### config.mk
export PLATFORM = asap7
export DESIGN_NAME = reg_update_arbiter_flat
export DESIGN_NICKNAME = d
export VERILOG_FILES = /design/src/rtl/reg_update_arbiter_if.sv /design/src/rtl/reg_update_arbiter.sv /design/src/flat_wrapper.sv
export SDC_FILE = /design/constraint.sdc
export NUM_CORES = 1
export LEC_CHECK = 0
export BUFFER_PORTS_ARGS = -buffer_cell BUFx2_ASAP7_75t_R
export CAP_MARGIN = 20
export CORE_MARGIN = 3
export CORE_UTILIZATION = 38
export CORNER = WC
export CTS_BUF_LIST = BUFx2_ASAP7_75t_R BUFx4_ASAP7_75t_R BUFx8_ASAP7_75t_R
export DETAILED_ROUTE_END_ITERATION = 10
export PLACE_DENSITY = 0.65
export SLEW_MARGIN = 15
export SYNTH_ARGS = -nofsm -noshare
export SYNTH_HDL_FRONTEND = slang
export SYNTH_SLANG_ARGS = --single-unit
export TNS_END_PERCENT = 1
### constraint.sdc
# times in ps, capacitances in fF
create_clock -name clk -period 550 [get_ports clk]
set_input_delay 55 -clock clk [delete_from_list [all_inputs] [get_ports clk]]
set_output_delay 55 -clock clk [all_outputs]
set_load 5 [all_outputs]
### src/rtl/reg_update_arbiter_if.sv
// Requester-side bus of reg_update_arbiter: enable, requests, burst locks, words,
// plus the grant and shared-register outputs.
interface reg_update_arbiter_if #(
  parameter int unsigned N_REQ = 4,
  parameter int unsigned DW    = 8
) ();
  localparam int unsigned SW = (N_REQ > 1) ? $clog2(N_REQ) : 1;

  logic                  en;
  logic [N_REQ-1:0]      req;
  logic [N_REQ-1:0]      lock;
  logic [N_REQ*DW-1:0]   wdata;
  logic [N_REQ-1:0]      gnt;
  logic [DW-1:0]         q;
  logic                  q_valid;
  logic [SW-1:0]         q_src;
  logic                  busy;

  modport master (
    output en, req, lock, wdata,
    input  gnt, q, q_valid, q_src, busy
  );

  modport slave (
    input  en, req, lock, wdata,
    output gnt, q, q_valid, q_src, busy
  );
endinterface

### src/rtl/reg_update_arbiter.sv
// Round-robin arbiter with burst locking that sequences which requester loads the
// shared register q, with a post-reset hold-off window and a global enable.
module reg_update_arbiter #(
  parameter int unsigned N_REQ     = 4,
  parameter int unsigned DW        = 8,
  parameter int unsigned HOLDOFF   = 2,
  parameter int unsigned MAX_BURST = 4
) (
  input logic                 clk,
  input logic                 rst_n,
  reg_update_arbiter_if.slave bus
);

  localparam int unsigned PW  = (N_REQ > 1) ? $clog2(N_REQ) : 1;
  localparam int unsigned HCW = $clog2(HOLDOFF + 1);
  localparam int unsigned BCW = $clog2(MAX_BURST + 1);

  localparam logic [1:0] ST_HOLD  = 2'd0;
  localparam logic [1:0] ST_IDLE  = 2'd1;
  localparam logic [1:0] ST_GRANT = 2'd2;

  generate
    if (N_REQ < 2 || N_REQ > 8) begin : g_bad_n_req
      $error("reg_update_arbiter: N_REQ must be in 2..8");
    end
    if (HOLDOFF < 1) begin : g_bad_holdoff
      $error("reg_update_arbiter: HOLDOFF must be >= 1");
    end
    if (MAX_BURST < 1) begin : g_bad_max_burst
      $error("reg_update_arbiter: MAX_BURST must be >= 1");
    end
  endgenerate

  // First set bit of r scanning upward from start with wrap; returns {found, index}.
  function automatic logic [PW:0] rr_pick(input logic [N_REQ-1:0] r,
                                          input logic [PW-1:0]    start);
    logic          found;
    logic [PW-1:0] idx;
    int unsigned   k;
    found = 1'b0;
    idx   = '0;
    for (int unsigned i = 0; i < N_REQ; i++) begin
      k = 32'(start) + i;
      if (k >= N_REQ) k = k - N_REQ;
      if (!found && r[PW'(k)]) begin
        found = 1'b1;
        idx   = PW'(k);
      end
    end
    return {found, idx};
  endfunction

  logic [1:0]       state_q, state_d;
  logic [HCW-1:0]   hold_q, hold_d;
  logic [PW-1:0]    ptr_q, ptr_d;
  logic [PW-1:0]    owner_q, owner_d;
  logic [BCW-1:0]   burst_q, burst_d;
  logic [N_REQ-1:0] gnt_q, gnt_d;
  logic [DW-1:0]    q_q, q_d;
  logic             q_valid_q, q_valid_d;
  logic [PW-1:0]    q_src_q, q_src_d;
  logic             busy_q, busy_d;

  logic [DW-1:0]    words [N_REQ];
  logic [N_REQ-1:0] owner_mask;
  logic [PW-1:0]    next_ptr;
  logic [PW:0]      idle_pick;
  logic [PW:0]      rel_pick;
  logic             owner_req;
  logic             burst_cont;

  always_comb begin
    for (int unsigned i = 0; i < N_REQ; i++) begin
      words[i] = bus.wdata[i*DW +: DW];
    end
  end

  // Arbitration candidates: from the pointer when idle, past the owner on release.
  always_comb begin
    owner_mask = N_REQ'(1) << owner_q;
    next_ptr   = (owner_q == PW'(N_REQ - 1)) ? '0 : owner_q + PW'(1);
    idle_pick  = rr_pick(bus.req, ptr_q);
    rel_pick   = rr_pick(bus.req & ~owner_mask, next_ptr);
    owner_req  = bus.req[owner_q];
    burst_cont = owner_req && bus.lock[owner_q] && bus.en &&
                 (burst_q < BCW'(MAX_BURST - 1));
  end

  always_comb begin
    state_d   = state_q;
    hold_d    = hold_q;
    ptr_d     = ptr_q;
    owner_d   = owner_q;
    burst_d   = burst_q;
    gnt_d     = gnt_q;
    q_d       = q_q;
    q_valid_d = 1'b0;
    q_src_d   = q_src_q;

    case (state_q)
      ST_HOLD: begin
        gnt_d  = '0;
        hold_d = hold_q + HCW'(1);
        if (hold_q == HCW'(HOLDOFF - 1)) state_d = ST_IDLE;
      end

      ST_IDLE: begin
        gnt_d = '0;
        if (bus.en && idle_pick[PW]) begin
          owner_d = idle_pick[PW-1:0];
          gnt_d   = N_REQ'(1) << idle_pick[PW-1:0];
          burst_d = '0;
          state_d = ST_GRANT;
        end
      end

      ST_GRANT: begin
        if (owner_req) begin
          q_d       = words[owner_q];
          q_src_d   = owner_q;
          q_valid_d = 1'b1;
        end
        if (burst_cont) begin
          burst_d = burst_q + BCW'(1);
        end else begin
          // Release: the owner drops to lowest priority for this re-arbitration.
          ptr_d = next_ptr;
          if (bus.en && rel_pick[PW]) begin
            owner_d = rel_pick[PW-1:0];
            gnt_d   = N_REQ'(1) << rel_pick[PW-1:0];
            burst_d = '0;
          end else begin
            gnt_d   = '0;
            state_d = ST_IDLE;
          end
        end
      end

      default: begin
        gnt_d   = '0;
        state_d = ST_HOLD;
        hold_d  = '0;
      end
    endcase

    busy_d = (state_d == ST_GRANT);
  end

  always_ff @(posedge clk or negedge rst_n) begin
    if (!rst_n) begin
      state_q   <= ST_HOLD;
      hold_q    <= '0;
      ptr_q     <= '0;
      owner_q   <= '0;
      burst_q   <= '0;
      gnt_q     <= '0;
      q_q       <= '0;
      q_valid_q <= 1'b0;
      q_src_q   <= '0;
      busy_q    <= 1'b0;
    end else begin
      state_q   <= state_d;
      hold_q    <= hold_d;
      ptr_q     <= ptr_d;
      owner_q   <= owner_d;
      burst_q   <= burst_d;
      gnt_q     <= gnt_d;
      q_q       <= q_d;
      q_valid_q <= q_valid_d;
      q_src_q   <= q_src_d;
      busy_q    <= busy_d;
    end
  end

  assign bus.gnt     = gnt_q;
  assign bus.q       = q_q;
  assign bus.q_valid = q_valid_q;
  assign bus.q_src   = q_src_q;
  assign bus.busy    = busy_q;

endmodule

### src/flat_wrapper.sv
// flat-port wrapper written by rule: the top's interface ports become plain ports
module reg_update_arbiter_flat 
#(
  parameter int unsigned N_REQ     = 4,
  parameter int unsigned DW        = 8,
  parameter int unsigned HOLDOFF   = 2,
  parameter int unsigned MAX_BURST = 4
)
  (clk, rst_n, bus_en, bus_req, bus_lock, bus_wdata, bus_gnt, bus_q, bus_q_valid, bus_q_src, bus_busy);
  reg_update_arbiter_if #(.N_REQ(N_REQ), .DW(DW)) bus_i ();
  input logic clk;
  input logic rst_n;
  input wire logic [$bits(bus_i.en)-1:0] bus_en;
  input wire logic [$bits(bus_i.req)-1:0] bus_req;
  input wire logic [$bits(bus_i.lock)-1:0] bus_lock;
  input wire logic [$bits(bus_i.wdata)-1:0] bus_wdata;
  output wire logic [$bits(bus_i.gnt)-1:0] bus_gnt;
  output wire logic [$bits(bus_i.q)-1:0] bus_q;
  output wire logic [$bits(bus_i.q_valid)-1:0] bus_q_valid;
  output wire logic [$bits(bus_i.q_src)-1:0] bus_q_src;
  output wire logic [$bits(bus_i.busy)-1:0] bus_busy;
  assign bus_i.en = bus_en;
  assign bus_i.req = bus_req;
  assign bus_i.lock = bus_lock;
  assign bus_i.wdata = bus_wdata;
  assign bus_gnt = bus_i.gnt;
  assign bus_q = bus_i.q;
  assign bus_q_valid = bus_i.q_valid;
  assign bus_q_src = bus_i.q_src;
  assign bus_busy = bus_i.busy;
  reg_update_arbiter #(.N_REQ(N_REQ), .DW(DW), .HOLDOFF(HOLDOFF), .MAX_BURST(MAX_BURST)) u_core (.clk(clk), .rst_n(rst_n), .bus(bus_i));
endmodule
==> results of run 1 <==
==> through the flow <==
| stage | cells | cell area, sq um |
|---|---|---|
| floorplan | 264 | 29.4 |
| global placement | 373 | 34.4 |
| detailed placement | 373 | 34.4 |
| CTS | 378 | 34.7 |
| global route | 378 | 34.7 |
| finish | 378 | 34.7 |
==> cells in the final DEF, fill, tap and decap left out <==
cell         instances
BUFx2               68
INVx2                1
OA22x2               1
AND2x2               7
AND2x4               2
OR4x1                1
AOI211x1             2
AOI22x1              1
AOI21x1              1
INVx1               50
OR3x1               18
DFFASRHQNx1         25
OAI21x1             14
OR2x2                2
AO21x1              17
NOR2x1               2
AO32x1               5
AO221x1              1
AND3x1               7
TIEHIx1             25
XOR2x2               2
NAND2x1             24
AO33x2               1
OA211x2             24
INVx4                1
OA31x2               1
OA21x2              13
==> per-layer routing <==
layer	wire length [microns]	up-vias	track usage
M6	0	0	0
M1	-	929	-
M5	94	0	0.0347
M7	0	-	0
M2	227	1199	0.0734
M3	315	128	0.0733
M4	77	43	0.0175
==> flip-flops by register name, summed over array words and instances (netlist names) <==
signal,flops
u_core.bus.q_valid,1
u_core.owner_q,2
u_core.bus.q_src,2
u_core.bus.busy,1
u_core.bus.gnt,4
u_core.state_q,1
u_core.hold_q,2
u_core.bus.q,8
u_core.burst_q,2
u_core.ptr_q,2
==> kinds of logic (layout without fill, tap and decap cells) <==
family / after synthesis / after routing / synth area share
and+or+nand+nor: 63 / 63 / 0.199
xor gates and xnor gates: 2 / 2 / 0.0113
DFF: 25 / 25 / 0.335
AOI/OAI and AO/OA: 81 / 81 / 0.321
other: 1 / 25 / 0.00154
buffers and inverters: 68 / 120 / 0.132
==> cell usage after synthesis, types with 2 or more instances <==
master | number | area, sq um
NOR2x1 | 2 | 0.175
DFFASRHQNx1 | 25 | 9.48
AND2x2 | 7 | 0.612
BUFx2 | 11 | 0.802
XOR2x2 | 2 | 0.321
OR3x1 | 18 | 1.57
AO32x1 | 5 | 0.583
AND2x4 | 2 | 0.292
BUFx3 | 3 | 0.262
OR2x2 | 2 | 0.175
OA21x2 | 13 | 1.33
AO21x1 | 17 | 1.49
BUFx6f | 3 | 0.437
OA211x2 | 24 | 2.80
AOI211x1 | 2 | 0.350
INVx1 | 50 | 2.19
NAND2x1 | 24 | 2.10
OAI21x1 | 14 | 1.63
AND3x1 | 7 | 0.612
==> what timing repair did <==
action                                  4_1_cts  5_1_grt
hold buffers                                  1        0
endpoints found under the setup margin        0        0
endpoints found under the hold margin        25        0
==> where the power goes <==
group          total, uW  internal, uW  switching, uW  leakage [uW]
Sequential          84.3          66.4           17.8        0.0567
Combinational        186          86.2           99.8         0.268
Clock               19.3          5.28           14.0       0.00424
Total                290           158            132         0.328
==> worst max-delay path, stage by stage, from the launching register on <==
cell and delay [ps]:
DFFASRHQNx1 149, INVx1 64, OA211x2 77, OR3x1 75, OA21x2 60, AOI211x1 24
AO21x1 29
==> final cells by class <==
cell class,instances,area (sq um),share of cell area
tie cells,25,1.09,0.0315
multi-input cells,146,15.1,0.434
clock inverters,1,0.0875,0.00252
clock buffers,3,0.219,0.00630
well taps,62,1.81,0.0521
repair buffers,65,4.74,0.136
inverters,51,2.25,0.0647
flip-flops and latches,25,9.48,0.273
==> worst max-delay path by stage <==
stage                                  start                            end  slack, ps
2_1_floorplan  u_core.owner_q[1]$_DFFE_PN0P_  u_core.bus.gnt[0]$_DFFE_PN0P_        111
3_3_place_gp   u_core.owner_q[1]$_DFFE_PN0P_  u_core.owner_q[1]$_DFFE_PN0P_         61
3_5_place_dp   u_core.owner_q[1]$_DFFE_PN0P_  u_core.owner_q[1]$_DFFE_PN0P_         57
4_1_cts        u_core.owner_q[1]$_DFFE_PN0P_  u_core.owner_q[0]$_DFFE_PN0P_         46
5_1_grt        u_core.owner_q[1]$_DFFE_PN0P_  u_core.owner_q[0]$_DFFE_PN0P_         25
6_report       u_core.owner_q[1]$_DFFE_PN0P_  u_core.owner_q[0]$_DFFE_PN0P_         46
==> out/results.ini, run 1 <==
[hold_path]
hp-class = input pin to async pin

[sta]
tns_ps = 0
tightest_slew_ps = 203
period_needed_ps = 504
skew_ps = 7.73
max_freq_mhz = 1990
finalHoldViolations = 0
max_slew_margin = 0.367
maxSlewViolCount = 0
rsz0062_at_grt = false
setup_viol = 0
fin_crit_sh = 0.916
setup_slack_ps = 46.4
holdWs_ps = 12.7

[place]
dp_slack_ps = 57.1
dp_hpwl_microns = 597
port_buffers = 58
gp_congestion = 0.545

[drt]
wl_per_cell_microns = 1.89
num_vias = 2299
drt_pass1_iterations = 3
ant_nets = 0
drt_iter0_drc = 59
drc = 0
via_per_inst = 6.08
wirelength_microns = 715

[power]
vdd_drop_max_mv = 1.83
powerDensity_nw_per_um2 = 8350
leakage_uw = 0.328
p_total_uw = 290

[setup_path]
worstReg2RegEnd = u_core.owner_q[0]$_DFFE_PN0P_
crit_path_start_kind = register
regToRegStartpoint = u_core.owner_q[1]$_DFFE_PN0P_
crit_type = register to register
worstPathMaxFanout = 11
required_ps = 604
reg2reg_setup_slack_ps = 46
end_kind = register
arrival_ps = 558
rr_worst_depth = 6

[clocking]
clkTransAtPathRegs_ps = 73
cts_resized = 0
cts.path.max_buffers = 2
htree_levels = 1
cts_buffers = 3
cts_tree = done
root_buffer = BUFx2
cts_setup_buffers = 0
cts_sinks = 25
clock_latency_ps = 78

[yosys]
syn_avg_cell_area_sq_um = 0.118
syn_area_sq_um = 28.3
synthCells = 240
ys_warn_count = 1
yosysSeqAreaShare = 0.335
synth-main-ff-cell = DFFASRHQNx1
synthArstFlopShare = 1.00
synth.distinct_cells = 28
ys_ff_latch = 25

[final_layout]
area_growth_pct = 22.6
final_util = 0.483
drive_above_1_share = 0.389
antenna_cells = 0
fill_cells = 418
fin_nets = 360

[flow_run]
drv_cap = 0

[floorplanning]
core_sq_um = 71.9
row_count = 31
die_w_microns = 14.6
dieArea_sq_um = 214
die-height_microns = 14.6
start_util = 0.394
io_pins = 59

[global_routing]
grt_pass1_wl_microns = 1110
grt_overflow = 0
grt_max_degree = 34
grt_util_all_layers = 0.0401
grt_pass1_vias = 2252

[outcome]
outcome = finished, final reports clean

(Power assumes the default switching activity.)
==> run 2, diff against run 1 <==
- PLACE_DENSITY: 0.65 -> not set
==> run 2 against run 1 <==
Net effect: first-iteration DRC count grew 5.1%; critical path type unchanged; combinational power about the same; clock power shrank 3%; critical path depth did not move; largest cell class unchanged; maximum frequency rose by 1.1%; die area unchanged; total power is 0.11% lower.
==> out/results.ini, run 2 (same netlist as run 1, synthesis figures left out) <==
[drt]
drt_iter0_drc = 62  ; was 59
drt_pass1_iterations = 3  ; unchanged
ant_nets = 0  ; unchanged
wirelength_microns = 714  ; was 715 microns
num_vias = 2279  ; was 2,299
drc = 0  ; unchanged
wl_per_cell_microns = 1.89  ; about the same
via_per_inst = 6.05  ; was 6.08

[final_layout]
drive_above_1_share = 0.387  ; was 0.389
final_util = 0.483  ; unchanged
final_cell_mix = BUFx2 (66), INVx1 (50), DFFASRHQNx1 (25), TIEHIx1 (25)  ; was BUFx2 (68), INVx1 (50), DFFASRHQNx1 (25), TIEHIx1 (25)
stdcell_count = 377  ; was 378
final_common_cell = BUFx2  ; unchanged
area_growth_pct = 22.6  ; unchanged
fill_cells = 428  ; was 418
antenna_cells = 0  ; unchanged
fin_nets = 359  ; was 360
largest_reg_flops = 8  ; unchanged

[power]
seq_power_share = 0.294  ; was 0.291
power.internal_uw = 158  ; about the same
leakage_uw = 0.329  ; was 0.328 uW
comb_power_share = 0.642  ; was 0.643
clkPwrFrac = 0.065  ; was 0.067
switchingPower_uw = 131  ; was 132 uW
netSwitchingFraction = 0.452  ; was 0.454
vdd_drop_max_mv = 2.54  ; was 1.83 mV
powerDensity_nw_per_um2 = 8340  ; was 8350 nW/um^2

[setup_path]
worstPathMaxFanout = 10  ; was 11
crit_path_start_kind = register  ; unchanged
crit_buf_inv = 1  ; unchanged
crit_type = register to register  ; unchanged
cpLargestDelayFamily = compound AO/OA/AOI/OAI gates  ; unchanged
arrival_ps = 556  ; was 558 ps
rr_worst_depth = 6  ; unchanged
crit_chain = INVx1, OA211x2, OR3x1, OA21x2, AOI211x1, AO21x1  ; unchanged
cp.depth = 6  ; unchanged
cpPeakStageDelay_ps = 143  ; was 149 ps
crit_slowest_cell = DFFASRHQNx1  ; unchanged
end_kind = register  ; unchanged
required_ps = 608  ; was 604 ps

[clocking]
cts.path.max_buffers = 2  ; unchanged
cts_setup_buffers = 0  ; unchanged
clock_latency_ps = 77  ; was 78 ps
cts_sinks = 25  ; unchanged
root_buffer = BUFx2  ; unchanged
cts_tree = done  ; unchanged
clkTransAtPathRegs_ps = 72  ; was 73 ps
htree_levels = 1  ; unchanged
cts_buffers = 3  ; unchanged

[floorplanning]
core_sq_um = 71.9  ; unchanged
dieArea_sq_um = 214  ; unchanged
row_count = 31  ; unchanged
die_w_microns = 14.6  ; unchanged
io_pins = 59  ; unchanged
start_util = 0.394  ; unchanged
die-height_microns = 14.6  ; unchanged

[global_routing]
grt_pass1_vias = 2197  ; was 2,252
grt_overflow = 0  ; unchanged
grt_util_all_layers = 0.0407  ; was 0.0401
grt_max_degree = 35  ; was 34
grt_pass1_wl_microns = 1110  ; about the same

[sta]
finalHoldViolations = 0  ; unchanged
max_slew_margin = 0.343  ; was 0.367
maxSlewViolCount = 0  ; unchanged
period_needed_ps = 498  ; was 504 ps
fin_crit_sh = 0.906  ; was 0.916
setup_slack_ps = 51.9  ; was 46.4 ps
max_freq_mhz = 2010  ; was 1990 MHz
setup_viol = 0  ; unchanged
tightest_slew_ps = 210  ; was 203 ps
holdWs_ps = 13.1  ; was 12.7 ps
rsz0062_at_grt = false  ; unchanged
tns_ps = 0  ; unchanged
skew_ps = 9.65  ; was 7.73 ps

[place]
dp_hpwl_microns = 600  ; was 597 microns
dp_slack_ps = 60.1  ; was 57.1 ps
dpl.cell_count = 372  ; was 373
port_buffers = 58  ; unchanged
gp_congestion = 0.538  ; was 0.545

[hold_path]
hp-class = input pin to async pin  ; unchanged

[outcome]
outcome = finished, final reports clean  ; unchanged

[flow_run]
drv_cap = 0  ; unchanged

## run 2: cell count changes in the layout (fill, tap and decap cells not counted)
| cell | change |
|---|---|
| BUFx2 | -2 |
| BUFx6f | +1 |
## run 2: layout make-up
| cell class | instances | area (sq um) | area share |
|---|---|---|---|
| inverters | 51 | 2.25 | 0.0647 |
| multi-input cells | 146 | 15.1 | 0.434 |
| repair buffers | 64 | 4.74 | 0.136 |
| clock inverters | 1 | 0.0875 | 0.00252 |
| clock buffers | 3 | 0.219 | 0.00630 |
| flip-flops and latches | 25 | 9.48 | 0.273 |
| tie cells | 25 | 1.09 | 0.0315 |
| well taps | 62 | 1.81 | 0.0521 |
## run 2: worst reg2reg max path: stages, from the launching register on
cell and delay (ps):
DFFASRHQNx1 143, INVx1 64, OA211x2 78, OR3x1 77, OA21x2 63, AOI211x1 25, AO21x1 32
## run 2: worst paths after layout
check | slack (ps) | to | from
min in group clk | 38 | u_core.state_q[0]$_DFF_PN0_ | bus_en
max in group asynchronous | 488 | u_core.bus.q[6]$_DFFE_PN0P_ | rst_n
hold reg to reg | 79 | u_core.bus.q[3]$_DFFE_PN0P_ | u_core.bus.q[3]$_DFFE_PN0P_
setup reg to reg | 52 | u_core.owner_q[0]$_DFFE_PN0P_ | u_core.owner_q[1]$_DFFE_PN0P_
hold / removal | 13 | u_core.bus.gnt[3]$_DFFE_PN0P_ | rst_n
setup / recovery | 52 | u_core.owner_q[0]$_DFFE_PN0P_ | u_core.owner_q[1]$_DFFE_PN0P_
## run 2: power by group through the flow
stage	logic [uW]	clock network, uW	registers, uW
2_1_floorplan	165	0	78.7
3_3_place_gp	187	0	86.4
3_5_place_dp	187	0	86.8
4_1_cts	188	19.4	85.3
5_1_grt	197	20.4	86.9
6_report	186	18.7	85.1
## run 2: per-layer routing
metal  wire length, microns  share of wire  track usage
M3                      306           0.43       0.0707
M6                        0              0            0
M4                       83           0.12       0.0218
M5                       96           0.13       0.0337
M7                        0              0            0
M2                      227           0.32       0.0764
## run 2: metrics by stage
step,instance area (sq um),power (uW)
2_1_floorplan,29.4,244
3_3_place_gp,34.4,273
3_5_place_dp,34.4,274
4_1_cts,34.7,292
5_1_grt,34.7,305
6_report,34.7,290
## run 2: repair_timing
| action | 4_1_cts | 5_1_grt |
|---|---|---|
| endpoints found under the hold margin | 25 | 0 |
| gates resized for setup | 0 | 0 |
| setup endpoints to repair | 0 | 0 |
| hold buffers | 1 | 0 |
==> run 3, diff against run 2 <==
- CORE_UTILIZATION: 38 -> 50
- PLACE_DENSITY: not set -> 0.77
==> run 3 against run 2 <==
Net effect: clock power fell by 5%; highest routed layer unchanged; largest power group unchanged; worst setup slack improved by 15 ps; cell count shrank 2.1%; wire length fell by 1.8%.
==> out/results.ini, run 3 (same netlist as run 1, synthesis figures left out) <==
[setup_path]
required_ps = 606  ; was 608 ps
crit_path_start_kind = register  ; unchanged
regToRegStartpoint = u_core.owner_q[1]$_DFFE_PN0P_  ; unchanged
worstPathMaxFanout = 10  ; unchanged
rr_worst_depth = 6  ; unchanged
arrival_ps = 539  ; was 556 ps
cp-startpoint = u_core.owner_q[1]$_DFFE_PN0P_  ; unchanged
crit_type = register to register  ; unchanged
end_kind = register  ; unchanged

[final_layout]
final_cell_mix = BUFx2 (69), INVx1 (50), DFFASRHQNx1 (25), TIEHIx1 (25)  ; was BUFx2 (66), INVx1 (50), DFFASRHQNx1 (25), TIEHIx1 (25)
final_util = 0.659  ; was 0.483
fin_nets = 361  ; was 359
final_common_cell = BUFx2  ; unchanged
largest_reg_flops = 8  ; unchanged
design_area_sq_um = 34.5  ; was 34.7 sq um
drive_above_1_share = 0.391  ; was 0.387
area_growth_pct = 21.7  ; was 22.6%
antenna_cells = 0  ; unchanged

[drt]
dr_wl_m4_microns = 113  ; was 83 microns
ant_nets = 0  ; unchanged
num_vias = 2347  ; was 2,279
via_per_inst = 6.36  ; was 6.05
drt_iter0_drc = 58  ; was 62
wl_m2_microns = 210  ; was 227 microns
wl_m3_microns = 289  ; was 306 microns
wl_per_cell_microns = 1.90  ; was 1.89 microns
wirelength_microns = 701  ; was 714 microns
drt_pass1_iterations = 3  ; unchanged
drc = 0  ; unchanged

[clocking]
cts_setup_buffers = 0  ; unchanged
clkTransAtPathRegs_ps = 69  ; was 72 ps
cts.path.max_buffers = 2  ; unchanged
htree_levels = 1  ; unchanged
cts_tree = done  ; unchanged
cts_sinks = 25  ; unchanged
clock_latency_ps = 75  ; was 77 ps
cts_buffers = 3  ; unchanged
cts_resized = 0  ; unchanged
root_buffer = BUFx2  ; unchanged

[sta]
fin_crit_sh = 0.878  ; was 0.906
max_freq_mhz = 2070  ; was 2010 MHz
rsz0062_at_grt = false  ; unchanged
setup_viol = 0  ; unchanged
maxSlewViolCount = 0  ; unchanged
tightest_slew_ps = 190  ; was 210 ps
finalHoldViolations = 0  ; unchanged
tns_ps = 0  ; unchanged
period_needed_ps = 483  ; was 498 ps
skew_ps = 8.51  ; was 9.65 ps
max_slew_margin = 0.407  ; was 0.343

[floorplanning]
die_w_microns = 13.5  ; was 14.6 microns
die-height_microns = 13.5  ; was 14.6 microns
io_pins = 59  ; unchanged
start_util = 0.542  ; was 0.394
row_count = 26  ; was 31
core_sq_um = 52.3  ; was 71.9 sq um
dieArea_sq_um = 183  ; was 214 sq um

[global_routing]
grt_pass1_wl_microns = 1070  ; was 1110 microns
grt_max_degree = 31  ; was 35
grt_util_all_layers = 0.0464  ; was 0.0407
grt_pass1_vias = 2209  ; was 2,197
grt_overflow = 0  ; unchanged

[place]
port_buffers = 58  ; unchanged
dp_hpwl_microns = 590  ; was 600 microns
gp_congestion = 0.545  ; was 0.538
place_area_sq_um = 34.1  ; was 34.4 sq um

[power]
powerDensity_nw_per_um2 = 8370  ; was 8340 nW/um^2
leakage_uw = 0.329  ; about the same
vdd_drop_max_mv = 2.15  ; was 2.54 mV

[flow_run]
drv_cap = 0  ; unchanged

[outcome]
outcome = finished, final reports clean  ; unchanged

[hold_path]
hp-class = input pin to async pin  ; unchanged

==> run 3: cell count changes in the layout (fill, tap and decap cells not counted) <==
cell	delta
INVx2	+1
BUFx6f	-1
BUFx2	+3
INVx4	-1
==> run 3: final timing paths <==
path,to,slack [ps]
max,u_core.ptr_q[0]$_DFFE_PN0P_,67
min reg2reg,u_core.bus.q[3]$_DFFE_PN0P_,80
min in group clk,u_core.bus.q[7]$_DFFE_PN0P_,43
min,u_core.bus.q[5]$_DFFE_PN0P_,15
max in group asynchronous,u_core.state_q[0]$_DFF_PN0_,483
max reg2reg,u_core.ptr_q[0]$_DFFE_PN0P_,67
==> run 3: area by class of cell <==
cell class | instances | area (sq um)
Tap cell | 52 | 1.52
Clock inverter | 1 | 0.0583
Sequential cell | 25 | 9.48
Fill cell | 339 | 17.8
Inverter | 51 | 2.25
Clock buffer | 3 | 0.219
Tie cell | 25 | 1.09
Timing Repair Buffer | 66 | 4.81
Multi-Input combinational cell | 146 | 15.1
==> run 3: metal layers <==
layer | global-route usage | up-vias | share of wire
M1 | - | 931 | -
M2 | 0.0835 | 1218 | 0.30
M3 | 0.0817 | 160 | 0.41
M4 | 0.0286 | 38 | 0.16
M5 | 0.0371 | 0 | 0.12
M6 | 0 | 0 | 0
M7 | 0 | - | 0
==> run 3: worst max-delay path, stage by stage, from the launching register on <==
cell and delay, ps:
DFFASRHQNx1 139, INVx1 58, OA211x2 75, OR3x1 75, OA21x2 62, NAND2x1 21, OA21x2 34
==> run 3: repair_timing <==
item / in CTS / in global routing
hold buffers: 1 / 0
setup endpoints to repair: 0 / 0
endpoints found under the hold margin: 18 / 0
==> run 3: stage by stage <==
step,std cells,total power [uW],setup slack (ps),hold slack [ps]
2_1_floorplan,264,244,111,26.8
3_3_place_gp,364,271,81.1,81.8
3_5_place_dp,364,273,73.7,82.8
4_1_cts,369,290,68.4,19.4
5_1_grt,369,302,42.8,16.0
6_report,369,289,67.3,14.6
==> run 3: power breakdown <==
group          switching [uW]  internal (uW)  total [uW]  leakage (uW)
sequential               18.2           66.4        84.6        0.0567
clock                    13.0           4.84        17.8       0.00354
combinational            99.5           86.6         186         0.268
